===== config.mk =====
export PLATFORM = asap7
export DESIGN_NAME = pipeline_hazard_control
export DESIGN_NICKNAME = d
export VERILOG_FILES = /design/src/rtl/pipeline_hazard_control_pkg.sv /design/src/rtl/pipeline_hazard_control_hazard_detect.sv /design/src/rtl/pipeline_hazard_control.sv
export SDC_FILE = /design/constraint.sdc
export NUM_CORES = 1
export LEC_CHECK = 0
export BUFFER_PORTS_ARGS = -buffer_cell BUFx2_ASAP7_75t_R
export CORE_MARGIN = 1
export CORE_UTILIZATION = 25
export CORNER = BC
export DETAILED_ROUTE_END_ITERATION = 8
export GPL_TIMING_DRIVEN = 1
export HOLD_SLACK_MARGIN = 10.0
export SLEW_MARGIN = 20
export SYNTH_ARGS = -nofsm -noshare
export SYNTH_HDL_FRONTEND = slang
export SYNTH_SLANG_ARGS = --single-unit

===== constraint.sdc =====
# times in ps, capacitances in fF
create_clock -name clk -period 310 [get_ports clk]
set_input_delay 62 -clock clk [delete_from_list [all_inputs] [get_ports clk]]
set_output_delay 62 -clock clk [all_outputs]
set_load 1 [all_outputs]

===== src/rtl/pipeline_hazard_control_pkg.sv =====
// Shared definitions for the pipeline hazard sequencer: FSM states, opcodes, control bundle.
package pipeline_hazard_control_pkg;

  // 2-bit sequencer state encoding
  typedef enum logic [1:0] {
    StRun     = 2'd0,
    StMemWait = 2'd1,
    StDrain   = 2'd2,
    StHalted  = 2'd3
  } state_e;

  // Opcodes of the instructions whose behaviour this block sequences
  localparam logic [3:0] OpLw  = 4'h8;
  localparam logic [3:0] OpSw  = 4'h9;
  localparam logic [3:0] OpHlt = 4'hf;

  // Every pipeline-register control strobe the sequencer produces in one cycle
  typedef struct packed {
    logic pc_en;
    logic fd_en;
    logic de_en;
    logic xm_en;
    logic mw_en;
    logic fd_flush;
    logic de_flush;
    logic mw_flush;
    logic halted;
  } ctrl_t;

endpackage


===== src/rtl/pipeline_hazard_control_hazard_detect.sv =====
// Combinational load-use comparator between the decode sources and the load in DE.
module pipeline_hazard_control_hazard_detect (
  input  logic [3:0] id_rs,
  input  logic [3:0] id_rt,
  input  logic       id_uses_rs,
  input  logic       id_uses_rt,
  input  logic       de_mem_read,
  input  logic [3:0] de_write_reg,
  output logic       load_use
);

  logic rs_hit;
  logic rt_hit;

  assign rs_hit = id_uses_rs && (id_rs == de_write_reg);
  assign rt_hit = id_uses_rt && (id_rt == de_write_reg);
  // r0 is hardwired zero, so a load into it never creates a dependency
  assign load_use = de_mem_read && (de_write_reg != 4'd0) && (rs_hit || rt_hit);

endmodule


===== src/rtl/pipeline_hazard_control.sv =====
// Central sequencer for the FD/DE/XM/MW pipeline registers and the PC.
module pipeline_hazard_control
  import pipeline_hazard_control_pkg::*;
#(
  parameter int unsigned DRAIN_CYCLES = 2,
  parameter int unsigned CNT_W        = 16
) (
  input  logic             clk,
  input  logic             rst,
  input  logic [3:0]       id_rs,
  input  logic [3:0]       id_rt,
  input  logic             id_uses_rs,
  input  logic             id_uses_rt,
  input  logic             de_mem_read,
  input  logic [3:0]       de_write_reg,
  input  logic             branch_taken,
  input  logic             hlt_xm,
  input  logic             mem_req_xm,
  input  logic             mem_ready,
  output logic             pc_en,
  output logic             fd_en,
  output logic             de_en,
  output logic             xm_en,
  output logic             mw_en,
  output logic             fd_flush,
  output logic             de_flush,
  output logic             mw_flush,
  output logic             halted,
  output logic [CNT_W-1:0] stall_cnt
);

  localparam int unsigned DrainW = (DRAIN_CYCLES > 2) ? $clog2(DRAIN_CYCLES) : 1;

  state_e            state_q, state_d;
  logic [DrainW-1:0] drain_q, drain_d;
  logic [CNT_W-1:0]  cnt_q;
  ctrl_t             ctrl;
  logic              load_use;
  logic              mem_stall;

  pipeline_hazard_control_hazard_detect u_hazard_detect (
    .id_rs        (id_rs),
    .id_rt        (id_rt),
    .id_uses_rs   (id_uses_rs),
    .id_uses_rt   (id_uses_rt),
    .de_mem_read  (de_mem_read),
    .de_write_reg (de_write_reg),
    .load_use     (load_use)
  );

  // The XM access is outstanding until memory reports ready
  assign mem_stall = mem_req_xm && !mem_ready;

  // Next-state and per-stage strobes from state and hazard inputs
  always_comb begin
    ctrl    = '0;
    state_d = state_q;
    drain_d = drain_q;
    if (rst) begin
      ctrl.fd_flush = 1'b1;
      ctrl.de_flush = 1'b1;
      ctrl.mw_flush = 1'b1;
      state_d       = StRun;
    end else begin
      unique case (state_q)
        StRun, StMemWait: begin
          if (mem_stall) begin
            // Freeze everything up to XM; MW drains a bubble
            ctrl.mw_en    = 1'b1;
            ctrl.mw_flush = 1'b1;
            state_d       = StMemWait;
          end else if (hlt_xm) begin
            // Stop fetching and squash the younger instructions behind HLT
            ctrl.fd_en    = 1'b1;
            ctrl.de_en    = 1'b1;
            ctrl.xm_en    = 1'b1;
            ctrl.mw_en    = 1'b1;
            ctrl.fd_flush = 1'b1;
            ctrl.de_flush = 1'b1;
            drain_d       = DrainW'(DRAIN_CYCLES - 1);
            state_d       = StDrain;
          end else if (load_use) begin
            // Hold PC/FD, insert a bubble into DE; any branch re-resolves next cycle
            ctrl.de_en    = 1'b1;
            ctrl.xm_en    = 1'b1;
            ctrl.mw_en    = 1'b1;
            ctrl.de_flush = 1'b1;
            state_d       = StRun;
          end else begin
            ctrl.pc_en    = 1'b1;
            ctrl.fd_en    = 1'b1;
            ctrl.de_en    = 1'b1;
            ctrl.xm_en    = 1'b1;
            ctrl.mw_en    = 1'b1;
            ctrl.fd_flush = branch_taken;
            state_d       = StRun;
          end
        end
        StDrain: begin
          ctrl.xm_en = 1'b1;
          ctrl.mw_en = 1'b1;
          if (drain_q == '0) begin
            state_d = StHalted;
          end else begin
            drain_d = drain_q - DrainW'(1);
          end
        end
        StHalted: begin
          ctrl.halted = 1'b1;
        end
        default: begin
          state_d = StRun;
        end
      endcase
    end
  end

  // State and drain counter registers
  always_ff @(posedge clk) begin
    if (rst) begin
      state_q <= StRun;
      drain_q <= '0;
    end else begin
      state_q <= state_d;
      drain_q <= drain_d;
    end
  end

  // Saturating count of cycles with the PC held, excluding the halted state
  always_ff @(posedge clk) begin
    if (rst) begin
      cnt_q <= '0;
    end else if (!ctrl.pc_en && (state_q != StHalted) && (cnt_q != '1)) begin
      cnt_q <= cnt_q + CNT_W'(1);
    end
  end

  assign pc_en     = ctrl.pc_en;
  assign fd_en     = ctrl.fd_en;
  assign de_en     = ctrl.de_en;
  assign xm_en     = ctrl.xm_en;
  assign mw_en     = ctrl.mw_en;
  assign fd_flush  = ctrl.fd_flush;
  assign de_flush  = ctrl.de_flush;
  assign mw_flush  = ctrl.mw_flush;
  assign halted    = ctrl.halted;
  assign stall_cnt = cnt_q;

endmodule


# After elaboration in Yosys (flattened, before gate mapping)
# Index checks and enable logic that the tools add are counted.
# word_totals
ff_bits	19
input_bits	21
out_inout_bits	25
wordCells	55
# op_classes
addsub	2
n_eq_ne	10
muxes	24
reduce_logical	16
# ops
cell	n
$add 16x1->16 const B	1
$ne 16x16->1 const B	1
$mux 1	10
$mux 2	5
$mux 3	3
$eq 4x4->1	2
$ne 2x2->1 const B	4
$pmux 2 s2	2
$logic_and 1x1->1	7
$mux 6	1
$mux 5	1
$eq 2x2->1 const B	2
$mux 4	1
$reduce_bool 4->1	1
$reduce_and 3->1	1
$eq 2x1->1 const B	1
$logic_not 1->1	2
$logic_not 2->1	1
$pmux 1 s2	1
$reduce_and 2->1	1
$reduce_bool 2->1	1
$reduce_or 2->1	1
$logic_or 1x1->1	1
$sub 1x1->1 const B	1

# Longest topological paths before layout
# Gate-level depths: netlist of the first run.
# logic_depth
depth_word	12
ltp_mapped	9
depth_no_buf	7

# Cells and area by module
# A second synthesis of the first run with hierarchy kept.
# hier_totals
cells_unflattened	140
area_unflattened_um2	17.248
# modules_own_cells
mod	instances	cells_per_inst	area_per_inst_um2	seq_area_each_um2
pipeline_hazard_control	1	125	15.178	5.540
pipeline_hazard_control_hazard_detect	1	15	2.070	0.000

# Least setup slack after synthesis of the first run
# OpenSTA, ideal clock, no wires.
# synth_path
path_type	input to output
startpoint	in rst
endpoint	out pc_en
arrival_ps	172.1
required_time_ps	248.0
setup_slack_ps	75.9
path_stages	7
n_path_buf	2
cell_sequence	BUFx4f INVx3 OA211x2 BUFx3 AND2x2 NAND2x2 INVx3
# synth_between
elab_chain_cells	1
# synth_lines
element	line_no	source
start: declaration	pipeline_hazard_control.sv:9	input logic rst,
$mux 5	pipeline_hazard_control.sv:59	if (rst) begin
end: declaration	pipeline_hazard_control.sv:20	output logic pc_en,
# Every way passes these cells.

# Final worst setup path of the first run
# layout_path
startpoint	in de_write_reg[1]
endpoint	out pc_en
# layout_between
elab_chain_cells	9
elab_cells_between_ends	13
classes_between	2 x eq/ne; 5 x mux; 6 x reduce/logical
# layout_lines
element	line_no	source
start: declaration	pipeline_hazard_control.sv:15	input logic [3:0] de_write_reg,
$eq 4x4->1 (on tied branches)	pipeline_hazard_control_hazard_detect.sv:15, pipeline_hazard_control_hazard_detect.sv:16	
$logic_and 1x1->1 (on tied branches)	pipeline_hazard_control_hazard_detect.sv:15, pipeline_hazard_control_hazard_detect.sv:16	
$logic_or 1x1->1	pipeline_hazard_control_hazard_detect.sv:18	assign load_use = de_mem_read && (de_write_reg != 4'd0) && (rs_hit || rt_hit);
$logic_and 1x1->1 (*)	pipeline_hazard_control_hazard_detect.sv:18	
$mux 2 (*)	pipeline_hazard_control.sv:82	end else if (load_use) begin
$mux 1 (*)	pipeline_hazard_control.sv:72	end else if (hlt_xm) begin
$mux 4 (*)	pipeline_hazard_control.sv:67	if (mem_stall) begin
$mux 3 (*)	pipeline_hazard_control.sv:65	unique case (state_q)
$mux 5 (*)	pipeline_hazard_control.sv:59	
# Mark *: on every way between the ends. The rest lies on a longest branch, timed or not.

==> results of run 1 <==
stage by stage:
stage / hold slack [ps] / power (W) / util
6_report: 39.2 / 0.000189 / 0.335
5_1_grt: 41.7 / 0.000194 / 0.335
4_1_cts: 39.8 / 0.000191 / 0.335
3_5_place_dp: 39.1 / 0.000147 / 0.331
3_3_place_gp: 38.5 / 0.000147 / 0.331
2_1_floorplan: 37.4 / 0.000133 / -
synth_stat cells (2+ instances only):
| cell | number | share of area |
|---|---|---|
| DFFHQNx1 | 19 | 0.31 |
| OR4x2 | 3 | 0.020 |
| OAI21x1 | 6 | 0.040 |
| NOR2x1 | 7 | 0.035 |
| XNOR2x2 | 8 | 0.073 |
| INVx1 | 22 | 0.055 |
| AND5x1 | 3 | 0.020 |
| AO21x1 | 7 | 0.035 |
| INVx3 | 2 | 0.0083 |
| OR4x1 | 2 | 0.012 |
| OA21x2 | 11 | 0.064 |
| NAND2x1 | 2 | 0.0099 |
| OR2x2 | 2 | 0.0099 |
| OR3x1 | 7 | 0.035 |
| AND2x2 | 5 | 0.025 |
| AOI21x1 | 5 | 0.033 |
| AO31x2 | 2 | 0.027 |
| OR3x4 | 2 | 0.015 |
| AOI211x1 | 2 | 0.020 |
| OA211x2 | 9 | 0.060 |
| AND3x1 | 5 | 0.025 |
state kept, by name, summed over array words and instances (netlist names):
signal	cells
stall_cnt	16
state_q	2
drain_q	1
final timing paths:
check | start | endpoint | slack (ps) | depth (start not counted)
min reg2reg | stall_cnt[15]$_SDFFE_PP0P_ | stall_cnt[15]$_SDFFE_PP0P_ | 39 | 1
min | stall_cnt[15]$_SDFFE_PP0P_ | stall_cnt[15]$_SDFFE_PP0P_ | 39 | 1
max | de_write_reg[1] | pc_en | 45 | 7
max reg2reg | stall_cnt[0]$_SDFFE_PP0P_ | stall_cnt[12]$_SDFFE_PP0P_ | 75 | 6
power by group:
| part | internal (W) | total [W] | switching, W | leakage [nW] |
|---|---|---|---|---|
| logic | 0.0000237 | 0.0000439 | 0.0000202 | 10.9 |
| clock network | 0.0000173 | 0.0000468 | 0.0000295 | 0.174 |
| registers | 0.0000951 | 0.0000986 | 0.00000351 | 3.11 |
| total | 0.000136 | 0.000189 | 0.0000532 | 14.2 |
cells by family after synthesis:
kind of cell              count (synthesis)  share of synthesized area
and+or+nand+nor                          43                      0.242
xor gates and xnor gates                  8                     0.0729
AOI/OAI and AO/OA                        43                      0.283
buffers and inverters                    28                     0.0870
DFF                                      19                      0.315
area by class of cell:
cell class                      instances  area, sq um
Fill cell                             340         44.8
Multi-Input combinational cell         94         10.5
Sequential cell                        19         5.54
Timing Repair Buffer                   46         3.37
Tap cell                               60         1.75
Inverter                               24         1.11
Clock buffer                            4        0.292
critical path, stage by stage:
cell,delay (ps)
BUFx2,14
XNOR2x2,21
AND5x1,31
OAI21x1,20
NAND2x2,24
INVx3,11
BUFx2,16
routing by layer:
metal / wire length (um) / vias up / part of all wire / track usage
M1: - / 581 / - / -
M2: 145 / 750 / 0.39 / 0.0928
M3: 154 / 90 / 0.42 / 0.0733
M4: 57 / 17 / 0.15 / 0.0364
M5: 12 / 0 / 0.032 / 0.0159
M6: 0 / 0 / 0 / 0
M7: 0 / - / 0 / 0
==> results.ini, run 1 <==
[die]
die_y_um=10.4
start_util=0.261
die-area_sq_um=108
io_pins=46
rows=30
core-area_sq_um=67.4
die_width_um=10.4

[clock_network]
ctsHoldBuffers=0
cts_buffers=3
cts_max_level=1
clk_latency_ps=34
clockRootBuffer=BUFx2
cts.path.max_buffers=2
cts-resized-gates=0
cts_setup_buffers=0
clkTransAtPathRegs_ps=24
cts_sinks=19
tritoncts=done

[power_and_ir_drop]
power_density_nw_per_um2=8380
peakVddDrop_mv=1.63
leakagePower_nw=14.2

[grt]
grt_max_degree=18
grt_pass1_vias=1422
overflow=0
track_usage=0.0441
grt_pass1_wl_um=623

[logic_synthesis]
synth_cells=141
ys_seq_area_frac=0.315
synth_seq_cells=19
synth_cell_type_count=31
syn-cell-area_sq_um=17.6
ys.flop_type=DFFHQNx1
yosysWarnings=1
synth_fp_nets=162
syn_avg_cell_area_sq_um=0.125
synthArstFlopShare=0

[route]
vias=1438
route.detailed.drc=0
wl_per_cell_um=1.50
wl_um=370
drtAntennaViolNets=0
drt-pass1-iter-count=3
vias_per_cell=5.82
first_iter_violations=14

[worst_setup_path]
crit_path_start_kind=input pin
endpoint_kind=primary output
crit_required_ps=248
crit_arrival_ps=203
crit_type=in -> out
path_max_fanout=6

[placed_design]
dp_cells=243
place_area_sq_um=22.3
gp_congestion=0.549
dp_hpwl_um=305
dpl_worst_slack_ps=45.5
io_buffers=45

[timing]
skew_ps=2.55
max_clock_freq_mhz=3780
tightest_slew_ps=61.1
maxSlewHeadroom=0.809
hold_violations=0
min_period_ps=265
setup_tns_ps=0
drv_slew=0
rsz0062_at_grt=false
setup_slack_ps=45.5
finalSetupViolations=0
finalCritPeriodShare=0.853

[finish]
fin_cells=247
final_cell_mix=BUFx2 (49), INVx1 (22), DFFHQNx1 (19), OA21x2 (11), OA211x2 (9)
drive_gt1_frac=0.519
diodes=0
syn2layout_area_growth_pct=28.3
final_area_sq_um=22.6
final_common_cell=BUFx2
nets=209

[job]
cap_violations=0

[min_path]
hold_class=reg -> reg

[run_status]
status=finished clean

(Power assumes the default switching activity.)
==> run 2: changes to the inputs <==
- CTS_BUF_LIST: unset -> BUFx4_ASAP7_75t_R
- SKIP_CTS_REPAIR_TIMING: unset -> 1
==> results.ini, run 2 (synthesis gave the netlist of run 1 again) <==
[die]
start_util=0.261  ; unchanged
die-area_sq_um=108  ; unchanged
core-area_sq_um=67.4  ; unchanged
rows=30  ; unchanged
die_y_um=10.4  ; unchanged
die_width_um=10.4  ; unchanged
io_pins=46  ; unchanged

[power_and_ir_drop]
peakVddDrop_mv=2.00  ; was 1.63 mV
power_density_nw_per_um2=8960  ; was 8380 nW/um^2
leakagePower_nw=14.3  ; was 14.2 nW

[route]
drtAntennaViolNets=0  ; unchanged
first_iter_violations=17  ; was 14
wl_per_cell_um=1.50  ; unchanged
wl_um=370  ; unchanged
drt-pass1-iter-count=3  ; unchanged
vias=1418  ; was 1438
vias_per_cell=5.74  ; was 5.82
route.detailed.drc=0  ; unchanged

[timing]
rsz0062_at_grt=false  ; unchanged
skew_ps=1.59  ; was 2.55 ps
whs_ps=38.7  ; was 39.2 ps
max_clock_freq_mhz=3780  ; about the same
finalCritPeriodShare=0.853  ; about the same
maxSlewHeadroom=0.811  ; was 0.809
tightest_slew_ps=60.5  ; was 61.1 ps
drv_slew=0  ; unchanged
setup_slack_ps=45.6  ; was 45.5 ps
setup_tns_ps=0  ; unchanged
min_period_ps=264  ; was 265 ps
hold_violations=0  ; unchanged
finalSetupViolations=0  ; unchanged

[job]
cap_violations=0  ; unchanged

[worst_setup_path]
cp.depth=7  ; unchanged
crit_arrival_ps=202  ; was 203 ps
crit_buf_inv=3  ; unchanged
cp_slowest_cell=AND5x1  ; unchanged
slowest_delay_ps=31  ; about the same
crit_path_start_kind=input pin  ; unchanged
crit_type=in -> out  ; unchanged
crit_required_ps=248  ; about the same
endpoint_kind=primary output  ; unchanged
reg2reg_depth=6  ; unchanged
path_common_cell=BUFx2  ; unchanged
cp_top_family=simple AND/OR/NAND/NOR gates  ; unchanged
path_max_fanout=6  ; unchanged
crit_chain=BUFx2, XNOR2x2, AND5x1, OAI21x1, NAND2x2, INVx3, BUFx2  ; unchanged

[clock_network]
cts_sinks=19  ; unchanged
clkTransAtPathRegs_ps=16  ; was 24 ps
tritoncts=done  ; unchanged
cts_buffers=3  ; unchanged
cts_max_level=1  ; unchanged
clk_latency_ps=39  ; was 34 ps
clockRootBuffer=BUFx4  ; was BUFx2
cts.path.max_buffers=2  ; unchanged

[grt]
grt_pass1_wl_um=624  ; was 623 um
grt_pass1_vias=1425  ; was 1422
grt_max_degree=18  ; unchanged
track_usage=0.0441  ; unchanged
overflow=0  ; unchanged

[finish]
final_common_cell=BUFx2  ; unchanged
nets=209  ; unchanged
multi_input_area_sq_um=10.5  ; unchanged
diodes=0  ; unchanged
final_cell_mix=BUFx2 (45), INVx1 (22), DFFHQNx1 (19), OA21x2 (11), OA211x2 (9)  ; was BUFx2 (49), INVx1 (22), DFFHQNx1 (19), OA21x2 (11), OA211x2 (9)
fillers=340  ; unchanged
largest_reg_flops=16  ; unchanged
drive_gt1_frac=0.519  ; unchanged
final_area_sq_um=22.7  ; was 22.6 sq um
syn2layout_area_growth_pct=29.0  ; was 28.3%
seq_area_sq_um=5.54  ; unchanged

[placed_design]
place_area_sq_um=22.3  ; unchanged
gp_congestion=0.549  ; unchanged
dp_hpwl_um=305  ; unchanged
dpl_worst_slack_ps=45.5  ; unchanged
io_buffers=45  ; unchanged

[run_status]
status=finished clean  ; unchanged

[min_path]
hold_class=reg -> reg  ; unchanged
whs_path_depth=1  ; unchanged

## run 2: path summary, 6_finish.rpt
check,slack (ps),from,to
setup / recovery,46,de_write_reg[1],pc_en
hold reg to reg,39,stall_cnt[15]$_SDFFE_PP0P_,stall_cnt[15]$_SDFFE_PP0P_
setup reg to reg,77,stall_cnt[0]$_SDFFE_PP0P_,stall_cnt[12]$_SDFFE_PP0P_
hold / removal,39,stall_cnt[15]$_SDFFE_PP0P_,stall_cnt[15]$_SDFFE_PP0P_
## run 2: cell type report
type                       count  area share
clock buffer                   4      0.0180
inverter                      24      0.0488
multi-input combinational     94       0.464
sequential                    19       0.244
tap                           60      0.0771
timing repair buffer          46       0.148
## run 2: through the flow
stage,utilization,power (W),cells
after floorplan,-,0.000133,141
after global placement,0.331,0.000147,243
after detailed placement,0.331,0.000147,243
after CTS,0.337,0.000205,247
after global routing,0.337,0.000208,247
final,0.337,0.000204,247
## run 2: layer usage
layer / GRT usage / up-vias / wire length [um]
M1: - / 581 / -
M4: 0.0364 / 17 / 57
M2: 0.0928 / 729 / 145
M3: 0.0733 / 91 / 154
M7: 0 / - / 0
M6: 0 / 0 / 0
M5: 0.0159 / 0 / 12
## run 2: where the power goes
part | total (W) | leakage [nW] | switching [W] | internal, W
clock | 0.0000605 | 0.304 | 0.0000296 | 0.0000309
combinational | 0.0000439 | 10.9 | 0.0000202 | 0.0000237
sequential | 0.0000991 | 3.11 | 0.00000351 | 0.0000956
total | 0.000204 | 14.3 | 0.0000533 | 0.000150
==> run 3: changes to the inputs <==
- CORE_UTILIZATION: 25 -> 53
- PLACE_DENSITY: unset -> 0.92
==> results.ini, run 3 (synthesis gave the netlist of run 1 again) <==
[finish]
nets=209  ; unchanged
diodes=0  ; unchanged
largest_reg_flops=16  ; unchanged
final_cell_mix=BUFx2 (45), INVx1 (22), DFFHQNx1 (19), OA21x2 (11), OA211x2 (9)  ; unchanged
drive_gt1_frac=0.519  ; unchanged
syn2layout_area_growth_pct=25.8  ; was 29.0%
fin_cells=229  ; was 247
final_common_cell=BUFx2  ; unchanged

[timing]
drv_slew=0  ; unchanged
hold_violations=0  ; unchanged
setup_tns_ps=0  ; unchanged
finalSetupViolations=0  ; unchanged
maxSlewHeadroom=0.820  ; was 0.811
skew_ps=2.91  ; was 1.59 ps
min_period_ps=265  ; was 264 ps
max_clock_freq_mhz=3780  ; about the same
finalCritPeriodShare=0.855  ; was 0.853
rsz0062_at_grt=false  ; unchanged
setup_slack_ps=45.1  ; was 45.6 ps
tightest_slew_ps=57.6  ; was 60.5 ps
whs_ps=39.3  ; was 38.7 ps

[run_status]
status=finished clean  ; unchanged

[grt]
grt_pass1_vias=1438  ; was 1425
grt_max_degree=18  ; unchanged
grt_pass1_wl_um=621  ; was 624 um
overflow=0  ; unchanged
track_usage=0.0796  ; was 0.0441

[placed_design]
io_buffers=45  ; unchanged
gp_congestion=0.518  ; was 0.549
dp_cells=225  ; was 243
dpl_worst_slack_ps=45.7  ; was 45.5 ps
dp_hpwl_um=301  ; was 305 um

[clock_network]
cts_max_level=1  ; unchanged
tritoncts=done  ; unchanged
cts.path.max_buffers=2  ; unchanged
clockRootBuffer=BUFx4  ; unchanged
cts_sinks=19  ; unchanged
clk_latency_ps=39  ; about the same
clkTransAtPathRegs_ps=16  ; about the same
cts_buffers=3  ; unchanged

[route]
vias_per_cell=6.21  ; was 5.74
wl_um=353  ; was 370 um
drt-pass1-iter-count=5  ; was 3
route.detailed.drc=0  ; unchanged
vias=1423  ; was 1418
first_iter_violations=29  ; was 17
drtAntennaViolNets=0  ; unchanged
wl_per_cell_um=1.54  ; was 1.50 um

[power_and_ir_drop]
p_comb_frac=0.223  ; was 0.216
p_int_w=0.000144  ; was 0.000150 W
leakagePower_nw=14.3  ; about the same
power_density_nw_per_um2=8920  ; was 8960 nW/um^2
p_clk_frac=0.276  ; was 0.297
seqPwrFrac=0.502  ; was 0.487
peakVddDrop_mv=5.91  ; was 2.00 mV
p_switching_w=0.0000537  ; was 0.0000533 W
p_sw_frac=0.272  ; was 0.262

[worst_setup_path]
endpoint_kind=primary output  ; unchanged
path_max_fanout=6  ; unchanged
crit_type=in -> out  ; unchanged
crit_arrival_ps=203  ; was 202 ps
crit_required_ps=248  ; about the same
crit_path_start_kind=input pin  ; unchanged

[min_path]
hold_class=reg -> reg  ; unchanged

[die]
start_util=0.542  ; was 0.261
core-area_sq_um=32.5  ; was 67.4 sq um
io_pins=46  ; unchanged
rows=21  ; was 30
die_width_um=7.76  ; was 10.4 um
die-area_sq_um=60.2  ; was 108 sq um
die_y_um=7.76  ; was 10.4 um

[job]
cap_violations=0  ; unchanged

==> run 3: layout make-up <==
cell class | instances | area, sq um
multi-input combinational | 94 | 10.5
inverter | 24 | 1.11
clock buffer | 3 | 0.306
tap | 42 | 1.22
clock inverter | 1 | 0.0583
timing repair buffer | 46 | 3.37
sequential | 19 | 5.54
fill | 168 | 10.3
==> run 3: per-stage QoR <==
stage | utilization | total power [W] | instance area (sq um)
floorplan | - | 0.000133 | 17.6
global placement | 0.671 | 0.000145 | 21.8
detailed placement | 0.671 | 0.000146 | 21.8
CTS | 0.682 | 0.000198 | 22.1
global route | 0.682 | 0.000202 | 22.1
finish | 0.682 | 0.000197 | 22.1
==> run 3: power by group through the flow <==
stage	clock network, W	logic, W	registers, W
2_1_floorplan	0	0.0000315	0.000102
6_report	0.0000544	0.0000440	0.0000990
5_1_grt	0.0000572	0.0000461	0.0000992
3_5_place_dp	0	0.0000441	0.000102
3_3_place_gp	0	0.0000433	0.000102
4_1_cts	0.0000546	0.0000442	0.0000990
==> run 3: critical path, cell delays in order <==
cell     delay, ps
BUFx2           14
XNOR2x2         21
AND5x1          31
OAI21x1         20
NAND2x2         24
INVx3           11
BUFx2           16
==> run 3: path summary, 6_finish.rpt <==
kind / slack (ps) / startpoint / depth (start not counted) / endpoint
max: 45 / de_write_reg[1] / 7 / pc_en
min: 39 / stall_cnt[15]$_SDFFE_PP0P_ / 1 / stall_cnt[15]$_SDFFE_PP0P_
max reg2reg: 79 / stall_cnt[0]$_SDFFE_PP0P_ / 6 / stall_cnt[12]$_SDFFE_PP0P_
min reg2reg: 39 / stall_cnt[15]$_SDFFE_PP0P_ / 1 / stall_cnt[15]$_SDFFE_PP0P_
==> run 3: layer usage <==
metal	vias to the layer above	routed length, um	track usage
M1	581	-	-
M2	716	113	0.150
M3	106	171	0.164
M4	20	51	0.0434
M5	0	16	0.0334
M6	0	0	0
M7	-	0	0
